==> config.mk <==
export PLATFORM = ihp-sg13g2
export DESIGN_NAME = alu_cmd_sequencer
export DESIGN_NICKNAME = d
export VERILOG_FILES = /design/src/rtl/alu_seq_pkg.sv /design/src/rtl/alu_seq_table.sv /design/src/rtl/alu_cmd_sequencer.sv
export SDC_FILE = /design/constraint.sdc
export NUM_CORES = 1
export LEC_CHECK = 0
export BUFFER_PORTS_ARGS = -buffer_cell sg13g2_buf_2
export CAP_MARGIN = 10
export CORE_MARGIN = 20
export CORE_UTILIZATION = 40
export DETAILED_ROUTE_END_ITERATION = 8
export HOLD_SLACK_MARGIN = 0.05
export PLACE_DENSITY_LB_ADDON = 0.2
export SLEW_MARGIN = 20
export SYNTH_ARGS = -nofsm -noshare
export SYNTH_HDL_FRONTEND = slang
export SYNTH_HIERARCHICAL = 1
export SYNTH_SLANG_ARGS = --single-unit
==> constraint.sdc <==
create_clock -name clk -period 1.7 [get_ports clk]
set_input_delay 0.085 -clock clk [delete_from_list [all_inputs] [get_ports clk]]
set_output_delay 0.085 -clock clk [all_outputs]
set_load 0.02 [all_outputs]
==> src/rtl/alu_seq_pkg.sv <==
// Shared types and constants for the ALU command sequencer.
//   seq_state_t  : sequencer FSM states
//   OPW / DATAW  : opcode and data widths of the ALU core interface
//   cmd_entry_t  : one command-table entry {opcode, a, b, cin}
// Optional feature macro: ALU_SEQ_CHKSUM_EN (adds the chksum output on the top).
package alu_seq_pkg;

  localparam int OPW   = 8;
  localparam int DATAW = 8;

  typedef enum logic [2:0] {
    S_IDLE,
    S_LOAD_A,
    S_LOAD_B,
    S_WAIT,
    S_DONE
  } seq_state_t;

  typedef struct packed {
    logic [OPW-1:0]   opcode;
    logic [DATAW-1:0] a;
    logic [DATAW-1:0] b;
    logic             cin;
  } cmd_entry_t;

  localparam int CMD_W = $bits(cmd_entry_t);

endpackage

==> src/rtl/alu_seq_table.sv <==
// DEPTH-entry register file: synchronous write, asynchronous read,
// asynchronous clear of every entry on reset.
//   clk, rst_n : clock, async active-low reset (clears contents)
//   we, waddr, wdata : write port, captured on the rising edge
//   raddr, rdata     : combinational read port
module alu_seq_table
  import alu_seq_pkg::*;
#(
  parameter int DEPTH = 8,
  parameter int WIDTH = DATAW
) (
  input  logic                     clk,
  input  logic                     rst_n,
  input  logic                     we,
  input  logic [$clog2(DEPTH)-1:0] waddr,
  input  logic [WIDTH-1:0]         wdata,
  input  logic [$clog2(DEPTH)-1:0] raddr,
  output logic [WIDTH-1:0]         rdata
);

  logic [WIDTH-1:0] mem [DEPTH];

  always_ff @(posedge clk or negedge rst_n) begin
    if (!rst_n) begin
      for (int i = 0; i < DEPTH; i++) mem[i] <= '0;
    end else if (we) begin
      mem[waddr] <= wdata;
    end
  end

  assign rdata = mem[raddr];

endmodule

==> src/rtl/alu_cmd_sequencer.sv <==
// Command sequencer feeding the 8-bit ALU core's load interface from a
// host-programmed command table. Each entry is issued as operand A then
// operand B on single-cycle load strobes; after RESULT_LAT cycles the core's
// result and carry are captured into a result buffer.
//   clk, rst_n          : clock, async active-low reset
//   start, count        : run request (IDLE only) and number of entries
//   busy, done          : sequence in progress, one-cycle completion pulse
//   prog_*              : command-table write port (ignored while busy)
//   cpu_data_in/opcode/cin/load : drive to the core
//   cpu_data_out/cout   : result from the core
//   res_addr, res_data, res_carry : combinational result-buffer read
// Optional: define ALU_SEQ_CHKSUM_EN to add output chksum, the XOR of all
// results captured since the last accepted start.
//
// state    | meaning
// S_IDLE   | waiting for start; command table writable
// S_LOAD_A | operand A of entry idx on cpu_data_in, load strobe
// S_LOAD_B | operand B of entry idx on cpu_data_in, load strobe
// S_WAIT   | waiting RESULT_LAT cycles; capture on the last one
// S_DONE   | one-cycle done pulse; command table writable
module alu_cmd_sequencer
  import alu_seq_pkg::*;
#(
  parameter int DEPTH      = 8,
  parameter int RESULT_LAT = 1
) (
  input  logic                     clk,
  input  logic                     rst_n,
  input  logic                     start,
  input  logic [$clog2(DEPTH):0]   count,
  output logic                     busy,
  output logic                     done,
  input  logic                     prog_we,
  input  logic [$clog2(DEPTH)-1:0] prog_addr,
  input  logic [OPW-1:0]           prog_opcode,
  input  logic [DATAW-1:0]         prog_a,
  input  logic [DATAW-1:0]         prog_b,
  input  logic                     prog_cin,
  output logic [DATAW-1:0]         cpu_data_in,
  output logic [OPW-1:0]           cpu_opcode,
  output logic                     cpu_cin,
  output logic                     cpu_load,
  input  logic [DATAW-1:0]         cpu_data_out,
  input  logic                     cpu_cout,
  input  logic [$clog2(DEPTH)-1:0] res_addr,
  output logic [DATAW-1:0]         res_data,
  output logic                     res_carry
`ifdef ALU_SEQ_CHKSUM_EN
  ,
  output logic [DATAW-1:0]         chksum
`endif
);

  localparam int AW  = $clog2(DEPTH);
  localparam int CW  = AW + 1;
  // wait counter only ever holds RESULT_LAT-1 down to 0
  localparam int WCW = (RESULT_LAT > 1) ? $clog2(RESULT_LAT) : 1;
  localparam int RW  = DATAW + 1;

  seq_state_t       state, state_nxt;
  logic [AW-1:0]    idx;
  logic [CW-1:0]    count_q;
  logic [WCW-1:0]   wait_cnt;

  cmd_entry_t       cmd_wdata, cmd_rdata;
  logic             cmd_we;
  logic [RW-1:0]    res_wdata, res_rdata;
  logic             capture;
  logic             last_entry;

  // table writes only land while no sequence is reading the table
  assign cmd_we     = prog_we && !busy;
  assign cmd_wdata  = '{opcode: prog_opcode, a: prog_a, b: prog_b, cin: prog_cin};
  assign capture    = (state == S_WAIT) && (wait_cnt == '0);
  assign last_entry = (CW'(idx) == (count_q - CW'(1)));
  assign res_wdata  = {cpu_cout, cpu_data_out};
  assign res_data   = res_rdata[DATAW-1:0];
  assign res_carry  = res_rdata[DATAW];

  alu_seq_table #(.DEPTH(DEPTH), .WIDTH(CMD_W)) u_cmd_table (
    .clk   (clk),
    .rst_n (rst_n),
    .we    (cmd_we),
    .waddr (prog_addr),
    .wdata (cmd_wdata),
    .raddr (idx),
    .rdata (cmd_rdata)
  );

  alu_seq_table #(.DEPTH(DEPTH), .WIDTH(RW)) u_res_table (
    .clk   (clk),
    .rst_n (rst_n),
    .we    (capture),
    .waddr (idx),
    .wdata (res_wdata),
    .raddr (res_addr),
    .rdata (res_rdata)
  );

  always_ff @(posedge clk or negedge rst_n) begin
    if (!rst_n) begin
      state    <= S_IDLE;
      idx      <= '0;
      count_q  <= '0;
      wait_cnt <= '0;
    end else begin
      state <= state_nxt;
      case (state)
        S_IDLE: begin
          if (start && (count != '0)) begin
            count_q <= count;
            idx     <= '0;
          end
        end
        S_LOAD_B: wait_cnt <= WCW'(RESULT_LAT - 1);
        S_WAIT: begin
          if (wait_cnt != '0) begin
            wait_cnt <= wait_cnt - WCW'(1);
          end else if (!last_entry) begin
            idx <= idx + AW'(1);
          end
        end
        default: ;
      endcase
    end
  end

  always_comb begin
    state_nxt   = state;
    busy        = 1'b0;
    done        = 1'b0;
    cpu_data_in = '0;
    cpu_opcode  = '0;
    cpu_cin     = 1'b0;
    cpu_load    = 1'b0;
    case (state)
      S_IDLE: begin
        if (start) state_nxt = (count == '0) ? S_DONE : S_LOAD_A;
      end
      S_LOAD_A: begin
        busy        = 1'b1;
        cpu_load    = 1'b1;
        cpu_data_in = cmd_rdata.a;
        cpu_opcode  = cmd_rdata.opcode;
        cpu_cin     = cmd_rdata.cin;
        state_nxt   = S_LOAD_B;
      end
      S_LOAD_B: begin
        busy        = 1'b1;
        cpu_load    = 1'b1;
        cpu_data_in = cmd_rdata.b;
        cpu_opcode  = cmd_rdata.opcode;
        cpu_cin     = cmd_rdata.cin;
        state_nxt   = S_WAIT;
      end
      S_WAIT: begin
        busy       = 1'b1;
        cpu_opcode = cmd_rdata.opcode;
        cpu_cin    = cmd_rdata.cin;
        if (capture) state_nxt = last_entry ? S_DONE : S_LOAD_A;
      end
      S_DONE: begin
        done      = 1'b1;
        state_nxt = S_IDLE;
      end
      default: state_nxt = S_IDLE;
    endcase
  end

`ifdef ALU_SEQ_CHKSUM_EN
  always_ff @(posedge clk or negedge rst_n) begin
    if (!rst_n) begin
      chksum <= '0;
    end else if ((state == S_IDLE) && start) begin
      chksum <= '0;
    end else if (capture) begin
      chksum <= chksum ^ cpu_data_out;
    end
  end
`endif

endmodule
==> impl_results.md, run 1 <==
* Status: finished clean
* Sequential share of power at 55.1%
* Worst-Skew Late Latency at 0.30 ns
* Critical path class: reg2out
* Mapped cell area at 24,200 µm²
* Yosys cell types at 35
* Antenna cell count at 0
* Sw Pwr at 5180 µW
* Post-Place Worst Slack at 0.150 ns
* Num CTS Buffers at 45
* First-pass DRT Iterations at 4
* DRT iter0 DRCs at 229
* Clk sinks at 282
* Fmax at 0.626 GHz
* Root buffer cell: buf_8
* Critical Path End Type: primary output
* Initial antenna violation count at 0
* Nets at 1,118
* Layout area overhead at 14.3%
* Setup TNS at 0 ns
* LEAKAGE at 2.21 µW
* Power Density at 930 nW/µm²
* Clock buffer depth at 3
* Final setup margin at 0.102 ns
* Setup Skew at 0.00464 ns
* First-pass GRT wire length at 65,000 µm
* DR WL/cell at 40.4 µm
* RSZ-0062 raised after global routing: yes
* CTS H-Tree Depth at 3
* Number of global-route vias before repair at 8,487
* Net Sw Frac at 20.1%
* Internal at 20,600 µW
* Die ar. at 81,900 µm²
* Design Power at 25,800 µW
* Commonest cells after routing, fill and taps aside: mux2_1, dfrbpq_1, buf_2, buf_1, mux4_1
* Total gr overflow at 0
* Period minus WS final at 1.60 ns
* Setup Buffers After CTS at 0
* Main synth FF type: dfrbpq_1
* Final Hold Vio Count at 0
* DRC errors left at 0
* Flop and latch count out of synthesis at 282
* Worst reg2reg path depth at 7
* CP arrival at 1.51 ns
* Average size of a mapped cell at 28.8 µm²
* Max Cap Viol at 0
* Detailed Place HPWL at 31,800 µm
* Max rail drop VDD at 5.80 mV
* Syn Nets at 890
* Total GRT Usage at 6.97%
* DR vias at 7,388
* Largest net degree at the start of global routing at 9
* Die Y at 286 µm
* Placer congestion estimate at 0.487
* Clock power share at 22.7%
* Crit start category: flop
* Initial Util at 40.8%
* Most common cell after layout, fill and taps aside: mux2_1
* Endpoints failing setup at 0
* Hold Path Depth at 4
* Worst hold path type: in2reg
* Finished Layout Cells at 1,073
* Rel. slew slack at 86.9%
* DP Cell Count at 983
* Sequential area share after synthesis at 57.0%
* Well Taps at 0
* Pins Over Slew Limit at 0
* Pin slew with the least headroom to its limit at 0.329 ns
* # IOs at 77
* Max-fanout violation count at 0
* Vias/cell at 6.89
* Die span in x at 286 µm
* WL final at 43,300 µm
* Worst Path Required at 1.62 ns
* Synth warn at 5
* Final period utilization at 94.0%
* Worst Path Max Fanout at 7
* Rows at 64
* Cells after synthesis at 842
* Clk slew on worst S/H paths at 0.03 ns
* Core area at 59,500 µm²
* IO buf count at 76
* CTS tree: built
* Combinational Power Share at 22.2%
* Routed Antenna Nets at 0
* Ratio of cells with drive above 1 in the final layout at 17.7%
==> final timing paths <==
path,startpoint,end,slack [ns]
worst min-delay path,prog_addr[1],u_cmd_table/mem[177],0.15
worst min register to register,u_cmd_table/mem[173],u_cmd_table/mem[173],0.31
max in group asynchronous,rst_n,u_cmd_table/mem[95],1.05
worst max register to register,state[0],u_cmd_table/mem[29],0.15
worst max-delay path,idx[2],cpu_data_in[2],0.10
min in group asynchronous,rst_n,u_cmd_table/mem[176],0.18
==> layout make-up <==
cell class,instances,area [µm²]
inverters,2,10.9
multi-input cells,477,9170
fillers,3203,31800
clock buffers,50,2070
repair buffers,262,2630
flip-flops and latches,282,13800
==> flip-flops by register name (all words and copies together), names as in the netlist <==
| signal | count |
|---|---|
| count_q | 4 |
| state | 3 |
| u_res_table/mem | 72 |
| idx | 3 |
| u_cmd_table/mem | 200 |
==> kinds of logic (layout without fill, tap and decap cells) <==
kind of cell / after synthesis / count (layout) / share of synthesized area (%)
DFF: 282 / 282 / 57.0
buffers and inverters: 83 / 314 / 5.12
AOI/OAI and AO/OA: 16 / 16 / 0.703
muxes: 379 / 379 / 34.0
and+or+nand+nor: 80 / 80 / 3.01
xor gates and xnor gates: 2 / 2 / 0.120
==> stage by stage <==
step / cell area [µm²] / hold WS (ns) / utilization (%)
after floorplan: 24200 / 0.182 / -
after global placement: 24900 / 0.301 / 41.9
after detailed placement: 24900 / 0.294 / 41.9
after CTS: 27700 / 0.119 / 46.5
after global routing: 27700 / 0.139 / 46.6
final: 27700 / 0.148 / 46.6
==> Yosys cell counts, types with 3 or more instances <==
| cell type | n | area [µm²] |
|---|---|---|
| mux2_1 | 305 | 5530 |
| dfrbpq_1 | 282 | 13800 |
| mux4_1 | 68 | 2590 |
| buf_1 | 31 | 225 |
| buf_8 | 26 | 613 |
| nor2_1 | 25 | 181 |
| and2_1 | 12 | 109 |
| buf_4 | 12 | 174 |
| buf_2 | 9 | 81.6 |
| a22oi_1 | 8 | 86.8 |
| nand2b_1 | 7 | 63.5 |
| mux2_2 | 6 | 120 |
| nand2_1 | 6 | 43.5 |
| nor2b_1 | 5 | 45.4 |
| o21ai_1 | 5 | 45.4 |
| nand3_1 | 4 | 36.3 |
| or2_1 | 4 | 36.3 |
| buf_16 | 3 | 136 |
| nand2b_2 | 3 | 43.5 |
==> power groups by stage <==
stage               Combinational [µW]  Clock, µW  Sequential [µW]
global route                      6200       6140            14400
detailed placement                5720          0            14300
finish                            5720       5850            14200
global placement                  5680          0            14300
CTS                               5810       5900            14200
floorplan                         4410          0            13900
==> worst max-delay path: stages (launching register included) <==
cell and delay (ns):
dfrbpq_1 0.21, buf_4 0.16, buf_4 0.18, mux4_1 0.26, mux2_1 0.13, a22oi_1 0.11, nor2_1 0.06, buf_2 0.10
==> layer usage <==
| layer | global-route usage, % | wire length, µm |
|---|---|---|
| Metal2 | 16.3 | 22400 |
| Metal3 | 11.9 | 20500 |
| Metal4 | 0.153 | 486 |
| Metal5 | 0 | 0 |
==> what timing repair did <==
item / 4_1_cts / 5_1_grt
pin swaps: 0 / 0
setup endpoints to repair: 10 / 13
resized for setup: 8 / 6
hold buffers: 40 / 0
hold endpoints to repair: 272 / 0
Note: power is estimated with default switching activity, not from simulation.
==> run 2: changes to the inputs <==
- ABC_AREA: not set -> 1
- GPL_ROUTABILITY_DRIVEN: not set -> 1
==> run 2 against run 1 <==
  * Die area up 12%
  * Flip-flop and latch count unchanged
  * Largest cell class unchanged
  * Clock skew up 0.0025 ns
  * Highest routed layer unchanged
  * Critical endpoint is now cpu_opcode[2]
  * Combinational power down 6.8%
  * Global-route usage up 0.86 points
==> impl_results.md, run 2 <==
* WL final at 54,400 µm (+26%)
* Synth warn at 5 (unchanged)
* R2R setup slack at 0.24 ns (+0.09 ns)
* Synth area leader: dfrbpq_1
* Sequential share of power at 54.4% (-0.7 points)
* Total GRT Usage at 7.83% (+0.86 points)
* Largest regs: u_cmd_table/mem (200), u_res_table/mem (72), count_q (4)
* Power Density at 810 nW/µm² (-13%)
* Vias/cell at 5.76 (-16%)
* Biggest register: u_cmd_table/mem
* FILL cells at 4,218 (+32%)
* Clock power share at 24.0% (+1.3 points)
* Slowest cell on the critical path: dfrbpq_2
* Routed wl Metal4 at 888 µm (+83%)
* LEAKAGE at 2.46 µW (+11%)
* Yosys cell types at 25 (-29%)
* Max layer used: Metal4
* Internal at 18,700 µW (-9.0%)
* Post-Place Worst Slack at 0.208 ns (+0.0580 ns)
* Crit start category: flop
* Max rail drop VDD at 16.6 mV (+190%)
* Hold Path Depth at 3 (-1)
* Initial antenna violation count at 0 (unchanged)
* Critical path's largest stage delay at 0.23 ns (-0.03 ns)
* Fmax at 0.634 GHz (+1.3%)
* CP dominant cell by count: nand2_1
* Detailed Place HPWL at 40,800 µm (+28%)
* CTS H-Tree Depth at 3 (unchanged)
* Layout area overhead at 10.7%
* Main synth FF type: dfrbpq_1
* Worst Path Required at 1.62 ns (about the same)
* Rows at 68 (+6.3%)
* DRC errors left at 0 (unchanged)
* Well Taps at 0 (unchanged)
* Net Sw Frac at 24.1% (+4.0 points)
* Util after Layout at 45.2% (-1.4 points)
* Sequential area share after synthesis at 50.2% (-6.8 points)
* Sw Pwr at 5950 µW (+15%)
* Synth cell count leaders: nand2_1, dfrbpq_1, o21ai_1, inv_1, nor2_1
* Ratio of cells with drive above 1 in the final layout at 11.0% (-6.8 points)
* Antenna cell count at 0 (unchanged)
* DR vias at 12,422 (+68%)
* Total gr overflow at 0 (unchanged)
* DRT Metal2 WL at 27,400 µm (+23%)
* Most common cell after layout, fill and taps aside: nand2_1
* IO buf count at 76 (unchanged)
* Pin slew with the least headroom to its limit at 0.302 ns (-0.0276 ns)
* Final instance area at 30,500 µm² (+10%)
* Nets at 2,200 (+97%)
* First-pass DRT Iterations at 5 (+1)
* Critical path class: reg2out
* Buf/Inv on CP at 4 (+1)
* Cells after synthesis at 1,894 (+120%)
* Area contributors post-synth: dfrbpq_1, nand2_1, o21ai_1, buf_8, inv_1
* Number of global-route vias before repair at 13,033 (+54%)
* Routed Antenna Nets at 0 (unchanged)
* # IOs at 77 (unchanged)
* Die Y at 302 µm (+5.7%)
* Critical path depth at 10 (+3)
* CTS tree: built
* Rel. slew slack at 88.0% (+1.1 points)
* Combinational Power Share at 21.6% (-0.6 points)
* Placer congestion estimate at 0.494 (+1.4%)
* Max reg flops at 200 (unchanged)
* CP arrival at 1.49 ns (-0.02 ns)
* DRT iter0 DRCs at 426 (+86%)
* Clk sinks at 282 (unchanged)
* Final period utilization at 92.7% (-1.2 points)
* Max-fanout violation count at 0 (unchanged)
* Num CTS Buffers at 45 (unchanged)
* Mapped cell area at 27,500 µm² (+14%)
* Period minus WS final at 1.58 ns (-0.0210 ns)
* Final hold slack at 0.0829 ns (-0.0655 ns)
* Worst hold path type: in2reg
* WL Metal3 at 26,100 µm (+28%)
* Pins Over Slew Limit at 0 (unchanged)
* Final setup margin at 0.123 ns (+0.0210 ns)
* Max Cap Viol at 0 (unchanged)
* RSZ-0062 raised after global routing: yes
* Status: finished clean
* Final Hold Vio Count at 0 (unchanged)
* Worst reg2reg path depth at 9 (+2)
* Placed Area at 28,000 µm² (+12%)
* Syn Nets at 1,942 (+120%)
* Endpoints failing setup at 0 (unchanged)
* Clock buffer depth at 3 (unchanged)
* Setup Skew at 0.00710 ns (+0.00245 ns)
* Average size of a mapped cell at 14.5 µm² (-49%)
* Root buffer cell: buf_8
* Largest net degree at the start of global routing at 9 (unchanged)
* Setup TNS at 0 ns (unchanged)
* Die span in x at 302 µm (+5.7%)
* Commonest cells after routing, fill and taps aside: nand2_1, dfrbpq_1, o21ai_1, inv_1, buf_1
* Flop and latch count out of synthesis at 282 (unchanged)
* Clk slew on worst S/H paths at 0.03 ns (about the same)
* Core area at 67,400 µm² (+13%)
* Top Family by Delay on Critical Path: buffers and inverters
* Most frequent cell after synthesis: nand2_1
* Die ar. at 91,400 µm² (+12%)
* DR WL/cell at 25.3 µm (-37%)
* Critical Path End Type: primary output
* First-pass GRT wire length at 85,500 µm (+32%)
* CP cell instances: buf_8 -> buf_2 -> buf_2 -> a21oi_1 -> nand2_1 -> nand2_1 -> nand2_1 -> nand2_1 -> nor2b_1 -> buf_2
* Worst Path Max Fanout at 8 (+1)
* Worst-Skew Late Latency at 0.31 ns (about the same)
* Top cell type's share of synthesized area at 50.2% (-6.8 points)
* Initial Util at 40.9% (+0.11 points)
run 2: cell count changes after synthesis, sizes merged, moves of 28 or more:
cell,change
nor2,+54
mux2,-311
a21oi,+70
nand2,+651
nor2b,+47
inv,+232
buf,+28
o21ai,+246
mux4,-68
nand2b,+63
nand3,+71
run 2: repair_timing:
action | 4_1_cts | 5_1_grt
pin swaps | 1 | 2
hold endpoints to repair | 6 | 0
endpoints found under the setup margin | 17 | 17
resized for setup | 6 | 55
setup buffers | 0 | 3
hold buffers | 7 | 0
run 2: path summary, 6_finish.rpt:
path                                startpoint                    to
max reg2reg                           state[0]  u_cmd_table/mem[131]
min                             prog_opcode[6]   u_cmd_table/mem[23]
max                                     idx[2]         cpu_opcode[2]
min in group asynchronous                rst_n  u_cmd_table/mem[102]
max in group asynchronous                rst_n   u_cmd_table/mem[68]
min reg2reg                u_cmd_table/mem[54]   u_cmd_table/mem[54]
run 2: cell families (layout without fill, tap and decap cells):
logic type,Yosys count,after routing,synth area share (%)
simple gates,944,944,26.6
buf+inv,343,604,12.5
compound gates,323,323,10.6
flops,282,282,50.2
xor+xnor,2,2,0.105
run 2: final cells by class:
class	instances	area (µm²)	share of cell area (%)
flip-flops and latches	282	13800	45.3
multi-input cells	1269	10300	33.9
repair buffers	320	2930	9.62
clock buffers	50	2070	6.80
inverters	234	1330	4.36
run 2: stage by stage:
stage	cells	power, µW
6_report	2155	24700
5_1_grt	2155	25900
4_1_cts	2152	24600
3_5_place_dp	2095	18600
3_3_place_gp	2095	18500
2_1_floorplan	1894	17000
run 2: tightest hold or removal path, stage by stage:
cell	delay (ns)
buf_2	0.05
inv_1	0.11
a21oi_1	0.09
run 2: layer usage:
layer,GRT usage [%],up-vias
Metal3,13.7,116
Metal5,0,-
Metal4,0.117,0
Metal1,-,6603
Metal2,17.8,5703
run 2: power by group through the flow:
stage / registers [µW] / logic, µW / clock network, µW
after global placement: 13500 / 5040 / 0
final: 13400 / 5330 / 5910
after CTS: 13400 / 5190 / 5980
after global routing: 13600 / 6080 / 6220
after floorplan: 13200 / 3810 / 0
after detailed placement: 13500 / 5130 / 0
==> run 3: changes to the inputs <==
- SYNTH_HIERARCHICAL: 1 -> not set
==> run 3 against run 2 <==
  * Clock skew increased by 0.00078 ns
  * Cell area decreased by 8.2%
  * Global-route usage increased by 0.24 points
==> impl_results.md, run 3 <==
* Status: finished clean
* Placer congestion estimate at 0.482 (-2.4%)
* Final instance area at 28,000 µm² (-8.2%)
* Largest net degree at the start of global routing at 9 (unchanged)
* Design Power at 15,500 µW (-37%)
* Most frequent cell after synthesis: nand2_1
* Num CTS Buffers at 45 (unchanged)
* Register area at 13,800 µm² (unchanged)
* FILL cells at 3,527 (-16%)
* Vias/cell at 6.27 (+8.8%)
* Max reg flops at 200 (unchanged)
* CP arrival at 1.50 ns (about the same)
* Rows at 64 (-5.9%)
* Top cell type's share of synthesized area at 56.3% (+6.1 points)
* Simple-Gate Fraction of Synth Area at 17.9% (-8.6 points)
* Clock buffer depth at 3 (unchanged)
* Well Taps at 0 (unchanged)
* Worst hold path type: in2reg
* DP Cell Count at 1,687 (-19%)
* Max Cap Viol at 0 (unchanged)
* Detailed Place HPWL at 37,800 µm (-7.3%)
* Synth cell count leaders: nand2_1, o21ai_1, dfrbpq_1, inv_1, buf_2
* IO buf count at 76 (unchanged)
* Worst Path Required at 1.62 ns (about the same)
* Synth warn at 1 (-4)
* Fmax at 0.630 GHz (-0.73%)
* Worst Path Max Fanout at 8 (unchanged)
* Final hold slack at 0.0998 ns (+0.0169 ns)
* Average size of a mapped cell at 16.3 µm² (+12%)
* Syn Nets at 1,554 (-20%)
* Synth area leader: dfrbpq_1
* First-pass DRT Iterations at 5 (unchanged)
* Crit start category: flop
* Biggest register: u_cmd_table.mem
* Final Hold Vio Count at 0 (unchanged)
* Clk sinks at 282 (unchanged)
* Finished Layout Cells at 1,743 (-19%)
* Sequential area share after synthesis at 56.3% (+6.1 points)
* Max-fanout violation count at 0 (unchanged)
* Multi-input logic area at 8830 µm² (-14%)
* Pin slew with the least headroom to its limit at 0.335 ns (+0.0338 ns)
* Die ar. at 82,800 µm² (-9.4%)
* Layout area overhead at 13.9%
* CTS tree: built
* Main synth FF type: dfrbpq_1
* Clk slew on worst S/H paths at 0.03 ns (about the same)
* Worst-Skew Late Latency at 0.31 ns (about the same)
* Setup Skew at 0.00788 ns (+0.000785 ns)
* Core area at 59,800 µm² (-11%)
* Nets at 1,788 (-19%)
* Placed Area at 25,700 µm² (-8.2%)
* Antenna cell count at 0 (unchanged)
* Die Y at 288 µm (-4.8%)
* Total gr overflow at 0 (unchanged)
* Critical path class: reg2out
* RSZ-0062 raised after global routing: yes
* Endpoints failing setup at 0 (unchanged)
* Number of global-route vias before repair at 11,339 (-13%)
* DRC errors left at 0 (unchanged)
* Ratio of cells with drive above 1 in the final layout at 13.7% (+2.7 points)
* XOR/XNOR Fraction of Synth Area at 0.118% (+0.013 points)
* Most common cell after layout, fill and taps aside: nand2_1
* Period minus WS final at 1.59 ns (+0.0115 ns)
* Flop and latch count out of synthesis at 282 (unchanged)
* First-pass GRT wire length at 78,200 µm (-8.5%)
* Critical Path End Type: primary output
* Commonest cells after routing, fill and taps aside: nand2_1, o21ai_1, dfrbpq_1, buf_1, buf_2
* Area contributors post-synth: dfrbpq_1, o21ai_1, nand2_1, buf_2, inv_1
* Final period utilization at 93.4% (+0.68 points)
* DR WL/cell at 29.2 µm (+16%)
* Compound-cell area share of the yosys netlist at 17.0% (+6.4 points)
* Total GRT Usage at 8.07% (+0.24 points)
* LEAKAGE at 2.16 µW (-12%)
* Initial antenna violation count at 0 (unchanged)
* Routed Antenna Nets at 0 (unchanged)
* Cells after synthesis at 1,506 (-20%)
* Power Density at 556 nW/µm² (-31%)
* Max rail drop VDD at 26.1 mV (+57%)
* Largest regs: u_cmd_table.mem (200), u_res_table.mem (72), count_q (4)
* # IOs at 77 (unchanged)
* Setup Buffers After CTS at 0 (unchanged)
* Pins Over Slew Limit at 0 (unchanged)
* DR vias at 10,935 (-12%)
* Rel. slew slack at 86.6% (-1.3 points)
* Die span in x at 288 µm (-4.8%)
* Initial Util at 41.0% (+0.18 points)
* Util after Layout at 46.8% (+1.5 points)
* Yosys cell types at 29 (+16%)
* Multiplexer share of the synthesized area at 0.813% (+0.81 points)
* Mapped cell area at 24,500 µm² (-11%)
* Main combinational cell family by area after synthesis: simple AND/OR/NAND/NOR gates
* DRT iter0 DRCs at 466 (+9.4%)
* WL final at 51,000 µm (-6.4%)
* CTS H-Tree Depth at 3 (unchanged)
* Root buffer cell: buf_8
-- run 3: changes by cell type in the layout (fill, tap and decap cells not counted), moves of 29 or more --
cell / delta
buf_1: -36
inv_1: -142
nand2_1: -252
nand2b_1: -29
nor2_1: -51
o21ai_1: +117
-- run 3: cell families (layout without fill, tap and decap cells) --
| group | count (synthesis) | count (layout) |
|---|---|---|
| and+or+nand+nor | 559 | 559 |
| AOI/OAI and AO/OA | 450 | 450 |
| DFF | 282 | 282 |
| buffers and inverters | 202 | 439 |
| muxes | 11 | 11 |
| xor gates and xnor gates | 2 | 2 |
-- run 3: metrics by stage --
stage	setup TNS (ns)	setup slack, ns
after floorplan	0	0.678
after global placement	0	0.200
after detailed placement	0	0.207
after CTS	0	0.00876
after global routing	-0.0533	-0.0208
final	0	0.112
-- run 3: path summary, 6_finish.rpt --
path	slack (ns)	cells after the start	startpoint	to
setup / recovery	0.11	9	idx[1]	cpu_cin
hold / removal	0.1	3	prog_opcode[2]	u_cmd_table.mem[144]
setup reg to reg	0.20	7	state[1]	u_cmd_table.mem[94]
hold reg to reg	0.28	2	u_cmd_table.mem[180]	u_cmd_table.mem[180]
max in group asynchronous	0.69	5	rst_n	u_cmd_table.mem[136]
min in group asynchronous	0.42	2	rst_n	u_cmd_table.mem[169]
-- run 3: area by class of cell --
cell class                 count  area share (%)
multi-input combinational   1022            31.6
inverter                      92            1.95
timing repair buffer         297            9.62
sequential                   282            49.4
clock buffer                  50            7.41
-- run 3: routing by layer --
| layer | global-route usage [%] | vias to the layer above | wire (µm) |
|---|---|---|---|
| Metal1 | - | 5687 | - |
| Metal2 | 18.7 | 5097 | 25900 |
| Metal3 | 14.0 | 151 | 24000 |
| Metal4 | 0.0261 | 0 | 1020 |
| Metal5 | 0 | - | 0 |
-- run 3: repair_timing --
| item | in CTS | in global routing |
|---|---|---|
| pin swaps | 2 | 5 |
| endpoints found under the setup margin | 17 | 17 |
| gates resized for setup | 13 | 24 |
| hold buffers | 6 | 0 |
| hold endpoints to repair | 10 | 0 |
-- run 3: where the power goes --
group / switching (µW) / internal (µW) / total, µW
combinational: 320 / 175 / 496
sequential: 53.7 / 9100 / 9150
clock: 2020 / 3880 / 5900
total: 2390 / 13200 / 15500
-- run 3: worst max-delay path, cell delays in order, from the launching register on --
cell	delay, ns
dfrbpq_1	0.21
inv_2	0.05
nor2_1	0.11
buf_4	0.17
buf_4	0.13
buf_1	0.11
a22oi_1	0.09
nand3_1	0.05
and3_1	0.15
buf_2	0.12
